--- src/rtl/button_click_decoder_if.sv ---
// Edge-pulse inputs and gesture-event outputs between the button front end and the click decoder.
// The front end drives the master side; the decoder implements the slave side.
interface button_click_decoder_if;
  logic i_rise;
  logic i_fall;
  logic o_single;
  logic o_double;
  logic o_long;
  logic o_pressed;

  modport master (
    output i_rise, i_fall,
    input  o_single, o_double, o_long, o_pressed
  );

  modport slave (
    input  i_rise, i_fall,
    output o_single, o_double, o_long, o_pressed
  );
endinterface

--- src/rtl/button_click_decoder.sv ---
// Classifies debounced press/release pulses into single click, double click and long press events.
// Time is measured in ms from a free-running tick; every output is registered.
module button_click_decoder #(
  parameter int TICK_DIV  = 100_000,
  parameter int LONG_MS   = 1000,
  parameter int DOUBLE_MS = 300
) (
  input logic                   clk,
  input logic                   reset,
  button_click_decoder_if.slave bus
);

  localparam int MAX_MS = (LONG_MS > DOUBLE_MS) ? LONG_MS : DOUBLE_MS;
  localparam int MS_W   = $clog2(MAX_MS + 1);
  localparam int TICK_W = $clog2(TICK_DIV);

  typedef enum logic [2:0] {
    IDLE,
    PRESS1,
    LONG_HOLD,
    GAP,
    PRESS2
  } state_t;

  state_t            state, next_state;
  logic [TICK_W-1:0] tick_cnt;
  logic [MS_W-1:0]   ms_cnt;
  logic              tick;
  logic              rise, fall;
  logic              long_hit, double_hit;
  logic              single_d, double_d, long_d, pressed_d;

  // Simultaneous press and release pulses carry no usable information, so both are dropped.
  assign rise = bus.i_rise & ~bus.i_fall;
  assign fall = bus.i_fall & ~bus.i_rise;

  assign tick       = (tick_cnt == TICK_W'(TICK_DIV - 1));
  assign long_hit   = tick && (ms_cnt == MS_W'(LONG_MS - 1));
  assign double_hit = tick && (ms_cnt == MS_W'(DOUBLE_MS - 1));

  // NOTE: sequential state uses non-blocking assignments so every register samples pre-edge values.
  always_ff @(posedge clk) begin
    if (reset) begin
      tick_cnt <= '0;
    end else if (tick) begin
      tick_cnt <= '0;
    end else begin
      tick_cnt <= tick_cnt + TICK_W'(1);
    end
  end

  always_ff @(posedge clk) begin
    if (reset) begin
      state <= IDLE;
    end else begin
      state <= next_state;
    end
  end

  // NOTE: next_state is defaulted before the case so no path leaves it unassigned (no latch).
  always_comb begin
    next_state = state;
    case (state)
      IDLE:      if (rise) next_state = PRESS1;
      PRESS1:    if (fall) next_state = GAP;
                 else if (long_hit) next_state = LONG_HOLD;
      LONG_HOLD: if (fall) next_state = IDLE;
      GAP:       if (rise) next_state = PRESS2;
                 else if (double_hit) next_state = IDLE;
      PRESS2:    if (fall) next_state = IDLE;
      default:   next_state = IDLE;
    endcase
  end

  // Edge pulses take priority over a coincident threshold tick.
  always_comb begin
    single_d  = (state == GAP) && !rise && double_hit;
    double_d  = (state == PRESS2) && fall;
    long_d    = (state == PRESS1) && !fall && long_hit;
    pressed_d = (next_state == PRESS1) || (next_state == LONG_HOLD) || (next_state == PRESS2);
  end

  always_ff @(posedge clk) begin
    if (reset) begin
      ms_cnt <= '0;
    end else if (next_state != state) begin
      ms_cnt <= '0;
    end else if (tick && (state == PRESS1 || state == GAP) && ms_cnt != MS_W'(MAX_MS)) begin
      ms_cnt <= ms_cnt + MS_W'(1);
    end
  end

  always_ff @(posedge clk) begin
    if (reset) begin
      bus.o_single  <= 1'b0;
      bus.o_double  <= 1'b0;
      bus.o_long    <= 1'b0;
      bus.o_pressed <= 1'b0;
    end else begin
      bus.o_single  <= single_d;
      bus.o_double  <= double_d;
      bus.o_long    <= long_d;
      bus.o_pressed <= pressed_d;
    end
  end

endmodule
--- src/flat_wrapper.sv ---
// flat-port wrapper written by rule: the top's interface ports become plain ports
module button_click_decoder_flat 
#(
  parameter int TICK_DIV  = 100_000,
  parameter int LONG_MS   = 1000,
  parameter int DOUBLE_MS = 300
)
  (clk, reset, bus_i_rise, bus_i_fall, bus_o_single, bus_o_double, bus_o_long, bus_o_pressed);
  button_click_decoder_if bus_i ();
  input logic clk;
  input logic reset;
  input wire logic [$bits(bus_i.i_rise)-1:0] bus_i_rise;
  input wire logic [$bits(bus_i.i_fall)-1:0] bus_i_fall;
  output wire logic [$bits(bus_i.o_single)-1:0] bus_o_single;
  output wire logic [$bits(bus_i.o_double)-1:0] bus_o_double;
  output wire logic [$bits(bus_i.o_long)-1:0] bus_o_long;
  output wire logic [$bits(bus_i.o_pressed)-1:0] bus_o_pressed;
  assign bus_i.i_rise = bus_i_rise;
  assign bus_i.i_fall = bus_i_fall;
  assign bus_o_single = bus_i.o_single;
  assign bus_o_double = bus_i.o_double;
  assign bus_o_long = bus_i.o_long;
  assign bus_o_pressed = bus_i.o_pressed;
  button_click_decoder #(.TICK_DIV(TICK_DIV), .LONG_MS(LONG_MS), .DOUBLE_MS(DOUBLE_MS)) u_core (.clk(clk), .reset(reset), .bus(bus_i));
endmodule
--- config.mk ---
export PLATFORM = ihp-sg13g2
export DESIGN_NAME = button_click_decoder_flat
export DESIGN_NICKNAME = d
export VERILOG_FILES = /design/src/rtl/button_click_decoder_if.sv /design/src/rtl/button_click_decoder.sv /design/src/flat_wrapper.sv
export SDC_FILE = /design/constraint.sdc
export NUM_CORES = 1
export LEC_CHECK = 0
export BUFFER_PORTS_ARGS = -buffer_cell sg13g2_buf_2
export CORE_AREA = 30 30 132 110
export DETAILED_ROUTE_END_ITERATION = 6
export DIE_AREA = 0 0 162 140
export SLEW_MARGIN = 5
export SYNTH_ARGS = -nofsm -noshare
export SYNTH_HDL_FRONTEND = slang
export SYNTH_SLANG_ARGS = --single-unit
--- constraint.sdc ---
create_clock -name clk -period 2.2 [get_ports clk]
set_input_delay 0.11 -clock clk [delete_from_list [all_inputs] [get_ports clk]]
set_output_delay 0.11 -clock clk [all_outputs]
set_load 0.01 [all_outputs]
# After elaboration in Yosys (flattened, before gate mapping)
# Cells that the tools add are included.
# op_classes
n_addsub	2
n_eq_ne	12
n_mux	7
bitwise	4
n_reduce_logical	18
# ops
cell	count
two-way mux 3 bit	6
adder 17 x 1 -> 17 bit, second input constant	1
equality test 17 bit, second input constant	1
case mux 3 bit (4 select lines)	1
adder 10 x 1 -> 10 bit, second input constant	1
equality test 10 bit, second input constant	1
equality test 10 x 9 -> 1 bit, second input constant	1
inequality test 10 bit, second input constant	1
equality test 3 x 2 -> 1 bit, second input constant	3
logical AND 1 bit	9
equality test 3 x 1 -> 1 bit, second input constant	2
equality test 3 bit, second input constant	2
OR reduction 2 bit	3
zero test 3 bit	1
logical OR 1 bit	3
inequality test 3 bit	1
AND 1 bit	2
zero test 1 bit	2
NOT 1 bit	2
# word_totals
reg_bits	34
in_bits	4
output_inout_bits	4
word_cells	50

# Depth between registers and ports, before layout
# Gate-level depths: netlist (run 1).
# logic_depth
depth_word	8
mapped_depth	6

# Worst setup path before layout (run 1)
# Ideal clock, no wire load.
# synth_path
path_type	register to register
startpoint	register u_core.tick_cnt[0]
endpoint	register u_core.ms_cnt[0]
setup_time_ps	131
t_arrival_ps	1112
required_time_ps	2069
setup_slack_ps	957
path_stages_with_launch	7
synth_period_minus_slack_ps	1243
cell_sequence	dfrbpq_1 > and4_2 > nand4_1 > buf_1 > nor3_1 > mux2_1 > nor3_1
# synth_via
elab_chain_cells	7
word_cells_on_any_way	12
classes_between	eq/ne (2); mux (5); reduce/logical (5)
# synth_rtl
element	line_no	text
start: declaration	button_click_decoder.sv:26	logic [TICK_W-1:0] tick_cnt;
start signal: assignment	button_click_decoder.sv:48	tick_cnt <= tick_cnt + TICK_W'(1);
equality test 17 bit *	button_click_decoder.sv:37	assign tick = (tick_cnt == TICK_W'(TICK_DIV - 1));
logical AND 1 bit, on equally long branches	button_click_decoder.sv:38, button_click_decoder.sv:39	
two-way mux 3 bit, on equally long branches	button_click_decoder.sv:66, button_click_decoder.sv:69	
two-way mux 3 bit, on equally long branches	button_click_decoder.sv:65, button_click_decoder.sv:68	
case mux 3 bit (4 select lines)	button_click_decoder.sv:63	case (state)
inequality test 3 bit	button_click_decoder.sv:86	end else if (next_state != state) begin
OR reduction 2 bit (no source line)	-	
end signal: assignment	button_click_decoder.sv:89	ms_cnt <= ms_cnt + MS_W'(1);
end: declaration	button_click_decoder.sv:27	logic [MS_W-1:0] ms_cnt;
# Mark *: on every way between the ends. The rest lies on a longest branch, timed or not.
# A chain may end at the register's enable or synchronous reset.

# Worst setup path after layout (run 1)
# layout_path
startpoint	register u_core.tick_cnt[0]
endpoint	register u_core.ms_cnt[2]
# The elaborated chain is that of the path after synthesis.

==> impl_metrics.yaml, run 1 <==
hold_path:
  whs_endpoint: "u_core.bus.o_double$_SDFF_PP0_"
  hold_path_startpoint: "reset"
  min_path_type: "input port to flop"
  worstHoldPathCells: 3
finish:
  postLayoutCellArea_mm2: 0.003863
  regArea_mm2: 0.001666
  layout-drive-gt1-share_pct: 6.844
  n_fill_cell: 484
  n_antenna_cell: 0
  layout_common_cells: "34 x dfrbpq_1, 34 x tiehi, 24 x nor2_1, 16 x nor3_1, 15 x xnor2_1"
  fin_nets: 263
  syn_to_final_growth_pct: 13.85
  multiInputGateArea_mm2: 0.001615
floorplan:
  rows: 21
  die_height_um: 140
  die_x_um: 162
  start_util_pct: 42.00
  fp.dieArea_mm2: 0.02268
  num_tap_cells: 0
  core_region_area_mm2: 0.008078
  ioPinCount: 8
detailed_routing:
  firstDrtPassIters: 4
  via_count: 1444
  routed_wirelength_mm: 4.916
  vias_per_cell: 5.490
  wl_per_cell_um: 18.69
  wl_metal4_um: 37
  drtIter0Drc: 48
  wirelength_metal2_mm: 2.527
  drtAntennaViolNets: 0
  drc: 0
  dr_wl_metal3_mm: 2.351
sta:
  hold_ws_ns: 0.1356
  tightest_slew_ns: 0.3523
  hold_viol: 0
  rsz0062_at_grt: "no"
  slew_headroom_pct: 85.95
  fin_setup_tns_ns: 0
  fin_skew_ns: 0.004131
  setup_viol: 0
  min_period_over_period_pct: 73.83
  fmax_mhz: 615.7
  slew_viol_final: 0
  drv_fanout: 0
  fin_crit_ns: 1.624
clock_network:
  cts.repair.resized: 0
  tritoncts: "done"
  post-cts-setup-buffer-count: 0
  clock_latency_ns: 0.23
  clk_pin_slew_ns: 0.04
  htree_levels: 3
  cts_hold_buf: 0
  cts.path.max_buffers: 2
  cts_root_buffer: "buf_4"
  clock-sinks: 34
  cts_made_buffers: 9
logic_synthesis:
  syn_inst: 207
  ys_seq_area_share_pct: 49.09
  yosysWarnings: 1
  synth_top_area_share_pct: 49.09
  ys_ff_latch: 34
  syn_area_mm2: 0.003393
  synth_area_leader_cell: "dfrbpq_1"
  synth_cell_type_count: 29
  syn_avg_cell_area_um2: 16.39
  synth_area_leaders: "dfrbpq_1 49%, xnor2_1 6.4%, nor2_1 5.1%"
power:
  p_seq_share_pct: 71.0
  leakage_uw: 0.2728
  p_switching_uw: 180.0
  p_int_uw: 1016
  powerDensity_mw_per_mm2: 309.7
  pwr-share-clk_pct: 25.4
  ir_drop_mv: 2.924
  p_comb_share_pct: 3.6
  switching_share_pct: 15.05
global_routing:
  first_global_vias: 1441
  grt-ovfl-total: 0
  antenna_found_initial: 0
  grt_pass1_wl_mm: 7.999
  gr-usage-all-layers_pct: 3.158
  grt_max_degree: 9
critical_path:
  reg2reg_from: "u_core.tick_cnt[0]$_SDFF_PP0_"
  crit_fanout: 8
  endpoint_kind: "flop"
  max_stage_delay_ns: 0.26
  path_class: "flop to flop"
  start_kind: "flop"
  crit_path_top_delay_cell: "nand4_1"
  crit_arrival_ns: 1.73
  cp.required_ns: 2.31
  path_cells: "and4_2, nand4_1, or4_1, a221oi_1, buf_1, nor3_1"
  ff2ff_path_depth: 6
  r2r-end: "u_core.ms_cnt[2]$_SDFFE_PP0P_"
  rrSetupSlack_ns: 0.58
place:
  dp_hpwl_mm: 3.786
  gp_congestion: 0.4978
  place_area_mm2: 0.003700
  port_buffers: 7
run_status:
  status: "complete, no violations"
flow_run:
  maxCapViolations: 0
==> Yosys cell counts <==
library cell / n
xnor2_1: 15
and4_2: 1
or3_1: 2
nand4_1: 6
inv_1: 4
nor2_1: 24
nand2b_1: 5
nor4_1: 12
tiehi: 1
mux2_1: 1
o21ai_1: 4
and2_1: 3
buf_1: 9
or4_1: 3
nand3_1: 11
buf_2: 2
xor2_1: 10
and3_1: 2
dfrbpq_1: 34
and3_2: 1
nand2_1: 13
a221oi_1: 2
a21o_1: 1
nor3_1: 16
nand3b_1: 2
and4_1: 3
nor2b_1: 11
or2_1: 1
a21oi_1: 8
==> per-stage QoR <==
| step | setup WS (ns) | util [%] | instances | total power (uW) |
|---|---|---|---|---|
| finish | 0.5758 | 47.82 | 263 | 1196 |
| global route | 0.4270 | 47.82 | 263 | 1237 |
| CTS | 0.5737 | 47.82 | 263 | 1208 |
| detailed placement | 0.5799 | 45.80 | 248 | 900.5 |
| global placement | 0.6482 | 45.80 | 248 | 901.1 |
| floorplan | 0.9573 | - | 240 | 889.0 |
==> worst max-delay path, delay by kind of cell (launching register included) <==
kind	cells	cell delay, ns
flip-flops	1	0.23
AND/OR/NAND/NOR	4	0.82
AO/OA/AOI/OAI	1	0.23
buffers and inverters	1	0.22
==> routing by layer <==
| layer | track usage, % | up-vias | part of all wire, % |
|---|---|---|---|
| Metal5 | 0 | - | 0 |
| Metal4 | 0 | 0 | 0.75 |
| Metal3 | 5.342 | 13 | 48 |
| Metal2 | 7.502 | 611 | 51 |
| Metal1 | - | 820 | - |
==> worst max path at each step <==
stage | from | to | slack [ns] | cells past startpoint
floorplan | u_core.tick_cnt[0]$_SDFF_PP0_ | u_core.ms_cnt[0]$_SDFFE_PP0P_ | 0.96 | 6
global placement | u_core.tick_cnt[0]$_SDFF_PP0_ | u_core.ms_cnt[6]$_SDFFE_PP0P_ | 0.65 | 6
detailed placement | u_core.tick_cnt[0]$_SDFF_PP0_ | u_core.ms_cnt[2]$_SDFFE_PP0P_ | 0.58 | 6
CTS | u_core.tick_cnt[0]$_SDFF_PP0_ | u_core.ms_cnt[2]$_SDFFE_PP0P_ | 0.57 | 6
global route | u_core.tick_cnt[0]$_SDFF_PP0_ | u_core.ms_cnt[5]$_SDFFE_PP0P_ | 0.43 | 6
finish | u_core.tick_cnt[0]$_SDFF_PP0_ | u_core.ms_cnt[2]$_SDFFE_PP0P_ | 0.58 | 6
==> flip-flops by register name (all words and copies together) (netlist names) <==
register              count
u_core.bus.o_single       1
u_core.state              3
u_core.bus.o_pressed      1
u_core.tick_cnt          17
u_core.ms_cnt            10
u_core.bus.o_double       1
u_core.bus.o_long         1
==> logic make-up after synthesis <==
family / share of synthesized area (%)
simple gates: 31.93
flops: 49.09
xor+xnor: 10.70
compound gates: 4.439
buf+inv: 3.102
mux: 0.5348
other cells: 0.2139
==> power groups by stage <==
| stage | combinational (uW) | clock [uW] | sequential [uW] |
|---|---|---|---|
| after global routing | 48.5 | 340 | 849 |
| after floorplan | 32.1 | 0 | 857 |
| after global placement | 42.9 | 0 | 858 |
| after detailed placement | 42.0 | 0 | 859 |
| after CTS | 42.2 | 318 | 848 |
| final | 43.0 | 304 | 849 |
==> final cells by class <==
| type | count | share of cell area [%] |
|---|---|---|
| Clock buffer | 9 | 3.382 |
| Clock inverter | 6 | 0.8455 |
| Inverter | 4 | 0.5636 |
| Multi-Input combinational cell | 157 | 41.80 |
| Sequential cell | 34 | 43.12 |
| Tie cell | 34 | 6.388 |
| Timing Repair Buffer | 19 | 3.899 |
Power figures use the tool's default switching activity.
==> inputs of run 2 (changes only) <==
--- a/config.mk
+++ b/config.mk
@@ -5,10 +5,11 @@
 export SDC_FILE = /design/constraint.sdc
 export NUM_CORES = 1
 export LEC_CHECK = 0
+export ABC_AREA = 1
 export BUFFER_PORTS_ARGS = -buffer_cell sg13g2_buf_2
-export CORE_AREA = 30 30 132 110
+export CORE_AREA = 30 30 130 109
 export DETAILED_ROUTE_END_ITERATION = 6
-export DIE_AREA = 0 0 162 140
+export DIE_AREA = 0 0 160 139
 export SLEW_MARGIN = 5
 export SYNTH_ARGS = -nofsm -noshare
 export SYNTH_HDL_FRONTEND = slang
==> constraint.sdc (replaced) <==
create_clock -name clk -period 1.7 [get_ports clk]
set_input_delay 0.085 -clock clk [delete_from_list [all_inputs] [get_ports clk]]
set_output_delay 0.085 -clock clk [all_outputs]
set_load 0.01 [all_outputs]
==> run 2 against run 1 <==
Clock skew is 0.0018 ns higher. Synthesized cell count increased by 11%. Total power is 30% higher. Cell count rose by 8.7%. Core utilization increased by 2.7 points.
==> impl_metrics.yaml, run 2 <==
run_status:
  status: "complete, no violations"
global_routing:
  metal2_usage_pct: 7.464
  antenna_found_initial: 0
  first_global_vias: 1556
  grt-ovfl-total: 0
  grt_max_degree: 9
  grt-busiest-layer: "Metal2"
  grt_pass1_wl_mm: 8.172
  grt_use_metal3_pct: 5.562
  grtUsagemetal4_pct: 0
  gr-usage-all-layers_pct: 3.208
detailed_routing:
  drc: 0
  drtAntennaViolNets: 0
  wl_per_cell_um: 16.78
  routed_wirelength_mm: 4.798
  via_count: 1484
  drtIter0Drc: 65
  vias_per_cell: 5.189
  wl_metal4_um: 38
  wirelength_metal2_mm: 2.607
  firstDrtPassIters: 4
  dr_wl_metal3_mm: 2.152
power:
  p_seq_share_pct: 70.7
  switching_share_pct: 15.34
  powerDensity_mw_per_mm2: 409.0
  p_comb_share_pct: 3.6
  pwr-share-clk_pct: 25.7
  ir_drop_mv: 2.452
  p_switching_uw: 238.2
  leakage_uw: 0.2351
  total_power_uw: 1553
  p_int_uw: 1315
critical_path:
  crit_arrival_ns: 1.57
  max_stage_delay_ns: 0.20
  endpoint_kind: "flop"
  reg2reg_from: "u_core.tick_cnt[9]$_SDFF_PP0_"
  path_cells: "nand2_1, inv_1, nand3_1, nor4_2, nand2_1, nor2_1, nor3_1, and2_1, nand2_1, nand2b_2, buf_1, nor2_1"
  crit_fanout: 6
  crit_path_top_delay_cell: "dfrbpq_1"
  critPathBufInv: 2
  rrSetupSlack_ns: 0.22
  cp-startpoint: "u_core.tick_cnt[9]$_SDFF_PP0_"
  path_class: "flop to flop"
  crit_top_cell: "nand2_1"
  start_kind: "flop"
  crit_family: "simple AND/OR/NAND/NOR gates"
  cp.required_ns: 1.80
finish:
  largest_register_ff_count: 17
  layout-drive-gt1-share_pct: 8.741
  fin_nets: 286
  fin_cells: 286
  largest_register: "u_core.tick_cnt"
  layout_common_cells: "51 x nor2_1, 44 x inv_1, 34 x dfrbpq_1, 34 x tiehi, 19 x nand2_1"
  final_common_cell: "nor2_1"
  syn_to_final_growth_pct: 14.81
  top_regs: "u_core.tick_cnt x17, u_core.ms_cnt x10, u_core.state x3"
  n_antenna_cell: 0
place:
  port_buffers: 7
  gp_congestion: 0.4531
  dp_hpwl_mm: 3.749
  dp_cells: 271
sta:
  rsz0062_at_grt: "no"
  drv_fanout: 0
  fmax_mhz: 677.5
  fin_skew_ns: 0.005968
  fin_crit_ns: 1.476
  min_period_over_period_pct: 86.83
  setup_viol: 0
  tightest_slew_ns: 0.2115
  fin_setup_tns_ns: 0
  slew_viol_final: 0
  hold_viol: 0
  slew_headroom_pct: 91.57
clock_network:
  clk_pin_slew_ns: 0.04
  cts.path.max_buffers: 2
  cts.repair.resized: 0
  cts_hold_buf: 0
  cts_root_buffer: "buf_4"
  post-cts-setup-buffer-count: 0
  cts_made_buffers: 9
  tritoncts: "done"
  clock_latency_ns: 0.22
  clock-sinks: 34
  htree_levels: 3
floorplan:
  die_x_um: 160
  ioPinCount: 8
  die_height_um: 139
  rows: 20
  start_util_pct: 44.03
  core_region_area_mm2: 0.007512
  num_tap_cells: 0
  fp.dieArea_mm2: 0.02224
logic_synthesis:
  synth_flop_cell: "dfrbpq_1"
  synth_area_leaders: "dfrbpq_1 50%, nor2_1 11%, inv_1 6.3%"
  yosysWarnings: 1
  yosys-top-cells-count: "51 x nor2_1, 38 x inv_1, 34 x dfrbpq_1"
  synth_cell_type_count: 23
  ys_ff_latch: 34
  yosysMostFrequentCell: "nor2_1"
  syn_avg_cell_area_um2: 14.38
  syn_area_mm2: 0.003308
  syn_inst: 230
  synth_area_leader_cell: "dfrbpq_1"
  ys_seq_area_share_pct: 50.36
  synth_top_area_share_pct: 50.36
hold_path:
  hold_path_startpoint: "reset"
  min_path_type: "input port to flop"
flow_run:
  maxCapViolations: 0
[run 2: changes by cell type in the layout (fill, tap and decap cells not counted), moves of 4 or more]
cell,change
nor2b_1,-5
nor2_1,+27
nand2_1,+6
inv_1,+34
xnor2_1,-6
buf_1,-8
nand2b_1,-4
nor4_1,-4
xor2_1,-10
[run 2: cells by family after synthesis]
kind of cell / after synthesis / synth area share [%]
compound gates: 10 / 2.743
xor+xnor: 9 / 3.950
buf+inv: 41 / 6.912
flops: 34 / 50.36
other cells: 1 / 0.2194
simple gates: 135 / 35.82
[run 2: path summary, 6_finish.rpt]
kind | end | cells after the start
max reg2reg | u_core.ms_cnt[7]$_SDFFE_PP0P_ | 12
min | u_core.bus.o_double$_SDFF_PP0_ | 2
min reg2reg | u_core.tick_cnt[0]$_SDFF_PP0_ | 1
max | u_core.ms_cnt[7]$_SDFFE_PP0P_ | 12
[run 2: layer usage]
| metal | part of all wire [%] | vias to the layer above |
|---|---|---|
| Metal4 | 0.79 | 0 |
| Metal5 | 0 | - |
| Metal3 | 45 | 10 |
| Metal2 | 54 | 632 |
| Metal1 | - | 842 |
[run 2: through the flow]
stage / setup WS (ns) / area [um^2] / hold WS, ns / util, %
after global placement: 0.1818 / 3618 / 0.2689 / 48.16
final: 0.2239 / 3798 / 0.06705 / 50.56
after global routing: 0.02585 / 3798 / 0.04654 / 50.56
after CTS: 0.1057 / 3781 / 0.05977 / 50.34
after detailed placement: 0.1315 / 3618 / 0.2754 / 48.16
after floorplan: 0.3315 / 3547 / 0.1409 / -
[run 2: final cells by class]
| class | instances | area [um^2] |
|---|---|---|
| multi-input cells | 154 | 1422 |
| clock inverters | 6 | 32.66 |
| flip-flops and latches | 34 | 1666 |
| clock buffers | 9 | 130.6 |
| inverters | 38 | 206.8 |
| repair buffers | 11 | 92.53 |
| fillers | 476 | 3714 |
| tie cells | 34 | 246.8 |
[run 2: power groups by stage]
stage	Clock (uW)	Sequential (uW)	Combinational [uW]
after floorplan	0	1110	39.8
after global placement	0	1110	55.3
after detailed placement	0	1110	55.2
after CTS	413	1100	55.5
after global routing	447	1100	65.8
final	399	1100	56.6
==> inputs of run 3 (changes only) <==
--- a/config.mk
+++ b/config.mk
@@ -10,6 +10,8 @@
 export CORE_AREA = 30 30 130 109
 export DETAILED_ROUTE_END_ITERATION = 6
 export DIE_AREA = 0 0 160 139
+export HOLD_SLACK_MARGIN = 0.08
+export PLACE_DENSITY = 0.7
 export SLEW_MARGIN = 5
 export SYNTH_ARGS = -nofsm -noshare
 export SYNTH_HDL_FRONTEND = slang
==> run 3 against run 2 <==
Count of clock-buffer cells in the layout did not move. Clock power fell by 2%. Flip-flop and latch count did not move. Global-route usage barely moved. Cell count up 1.0%. Worst hold slack better by 0.035 ns. Combinational power increased by 2%. Die area stayed put. Critical endpoint is now u_core.ms_cnt[5]$_SDFFE_PP0P_. Largest power group unchanged. Highest routed layer unchanged.
==> impl_metrics.yaml, run 3 (synthesized netlist as in run 2, its figures left out) <==
run_status:
  status: "complete, no violations"
finish:
  final_common_cell: "nor2_1"
  top_regs: "u_core.tick_cnt x17, u_core.ms_cnt x10, u_core.state x3"
  largest_register: "u_core.tick_cnt"
  n_fill_cell: 452
  n_antenna_cell: 0
  layout_common_cells: "51 x nor2_1, 44 x inv_1, 34 x dfrbpq_1, 34 x tiehi, 19 x nand2_1"
  largest_register_ff_count: 17
  regArea_mm2: 0.001666
  layout-drive-gt1-share_pct: 8.304
  multiInputGateArea_mm2: 0.001412
  syn_to_final_growth_pct: 15.41
  fin_nets: 289
  fin_util_pct: 50.82
floorplan:
  fp.dieArea_mm2: 0.02224
  start_util_pct: 44.03
  die_height_um: 139
  die_x_um: 160
  ioPinCount: 8
  num_tap_cells: 0
  rows: 20
  core_region_area_mm2: 0.007512
power:
  leakage_uw: 0.2388
  ir_drop_mv: 8.009
  powerDensity_mw_per_mm2: 405.6
global_routing:
  grt_max_degree: 9
  gr-usage-all-layers_pct: 3.252
  grt_pass1_wl_mm: 8.287
  first_global_vias: 1532
  antenna_found_initial: 0
  grt-ovfl-total: 0
sta:
  drv_fanout: 0
  fmax_mhz: 653.9
  fin_skew_ns: 0.003393
  slew_headroom_pct: 91.51
  min_period_over_period_pct: 89.96
  setup_viol: 0
  hold_viol: 0
  slew_viol_final: 0
  fin_crit_ns: 1.529
  fin_setup_tns_ns: 0
  rsz0062_at_grt: "no"
  tightest_slew_ns: 0.2128
clock_network:
  cts_made_buffers: 9
  clock-sinks: 34
  cts.path.max_buffers: 2
  htree_levels: 3
  cts_root_buffer: "buf_4"
  tritoncts: "done"
  clock_latency_ns: 0.22
  clk_pin_slew_ns: 0.04
hold_path:
  hold_path_startpoint: "bus_i_fall"
  min_path_type: "input port to flop"
  whs_endpoint: "u_core.bus.o_double$_SDFF_PP0_"
  worstHoldPathCells: 3
detailed_routing:
  drtIter0Drc: 71
  drtAntennaViolNets: 0
  vias_per_cell: 5.107
  wl_per_cell_um: 16.75
  firstDrtPassIters: 4
  via_count: 1476
  drc: 0
  routed_wirelength_mm: 4.841
critical_path:
  path_class: "flop to flop"
  start_kind: "flop"
  r2r-end: "u_core.ms_cnt[5]$_SDFFE_PP0P_"
  cp-startpoint: "u_core.tick_cnt[0]$_SDFF_PP0_"
  crit_arrival_ns: 1.62
  crit_fanout: 5
  endpoint_kind: "flop"
  rrSetupSlack_ns: 0.17
  cp.required_ns: 1.80
  ff2ff_path_depth: 9
  reg2reg_from: "u_core.tick_cnt[0]$_SDFF_PP0_"
place:
  gp_congestion: 0.4531
  port_buffers: 7
  dp_hpwl_mm: 3.851
flow_run:
  maxCapViolations: 0
## run 3: layout make-up
cell class	count	share of cell area [%]
tie	34	6.464
clock buffer	9	3.422
timing repair buffer	14	3.232
multi-input combinational	154	36.98
sequential	34	43.63
clock inverter	6	0.8555
inverter	38	5.418
## run 3: stage by stage
| step | cells | hold slack [ns] | setup WS (ns) | total power, uW | area [um^2] |
|---|---|---|---|---|---|
| 3_3_place_gp | 271 | 0.2686 | 0.2021 | 1165 | 3618 |
| 6_report | 289 | 0.1024 | 0.1707 | 1548 | 3818 |
| 4_1_cts | 287 | 0.08765 | 0.1134 | 1563 | 3798 |
| 2_1_floorplan | 263 | 0.1409 | 0.3315 | 1150 | 3547 |
| 5_1_grt | 289 | 0.09109 | 0.02550 | 1605 | 3818 |
| 3_5_place_dp | 271 | 0.2802 | 0.1416 | 1166 | 3618 |
## run 3: metal layers
layer / vias up / GRT usage, % / wire length [um]
Metal1: 849 / - / -
Metal2: 616 / 8.205 / 2808
Metal3: 11 / 5.127 / 1985
Metal4: 0 / 0.02001 / 47
Metal5: - / 0 / 0
## run 3: worst max path at each step
stage	end	slack, ns	depth (start not counted)
final	u_core.ms_cnt[5]$_SDFFE_PP0P_	0.17	9
after global routing	u_core.tick_cnt[16]$_SDFF_PP0_	0.03	9
after CTS	u_core.ms_cnt[3]$_SDFFE_PP0P_	0.11	12
after detailed placement	u_core.ms_cnt[3]$_SDFFE_PP0P_	0.14	12
after global placement	u_core.ms_cnt[8]$_SDFFE_PP0P_	0.20	12
after floorplan	u_core.tick_cnt[16]$_SDFF_PP0_	0.33	9
## run 3: power breakdown
part	internal, uW	switching [uW]
logic	18.5	39.4
clock network	204	188
registers	1090	4.13
total	1320	232
## run 3: worst max-delay path, cell delays in order (launching register included)
cell      delay, ns
dfrbpq_1       0.21
nand2_2        0.08
nor3_2         0.14
buf_1          0.12
nand4_1        0.21
nor2_1         0.17
nand4_1        0.20
buf_1          0.12
xnor2_1        0.09
nor2_1         0.06
## run 3: repair_timing
item                                    4_1_cts  5_1_grt
endpoints found under the setup margin        0        4
hold endpoints to repair                      6        0
hold buffers                                  1        0
gates resized for setup                       0        1
setup buffers                                 0        2
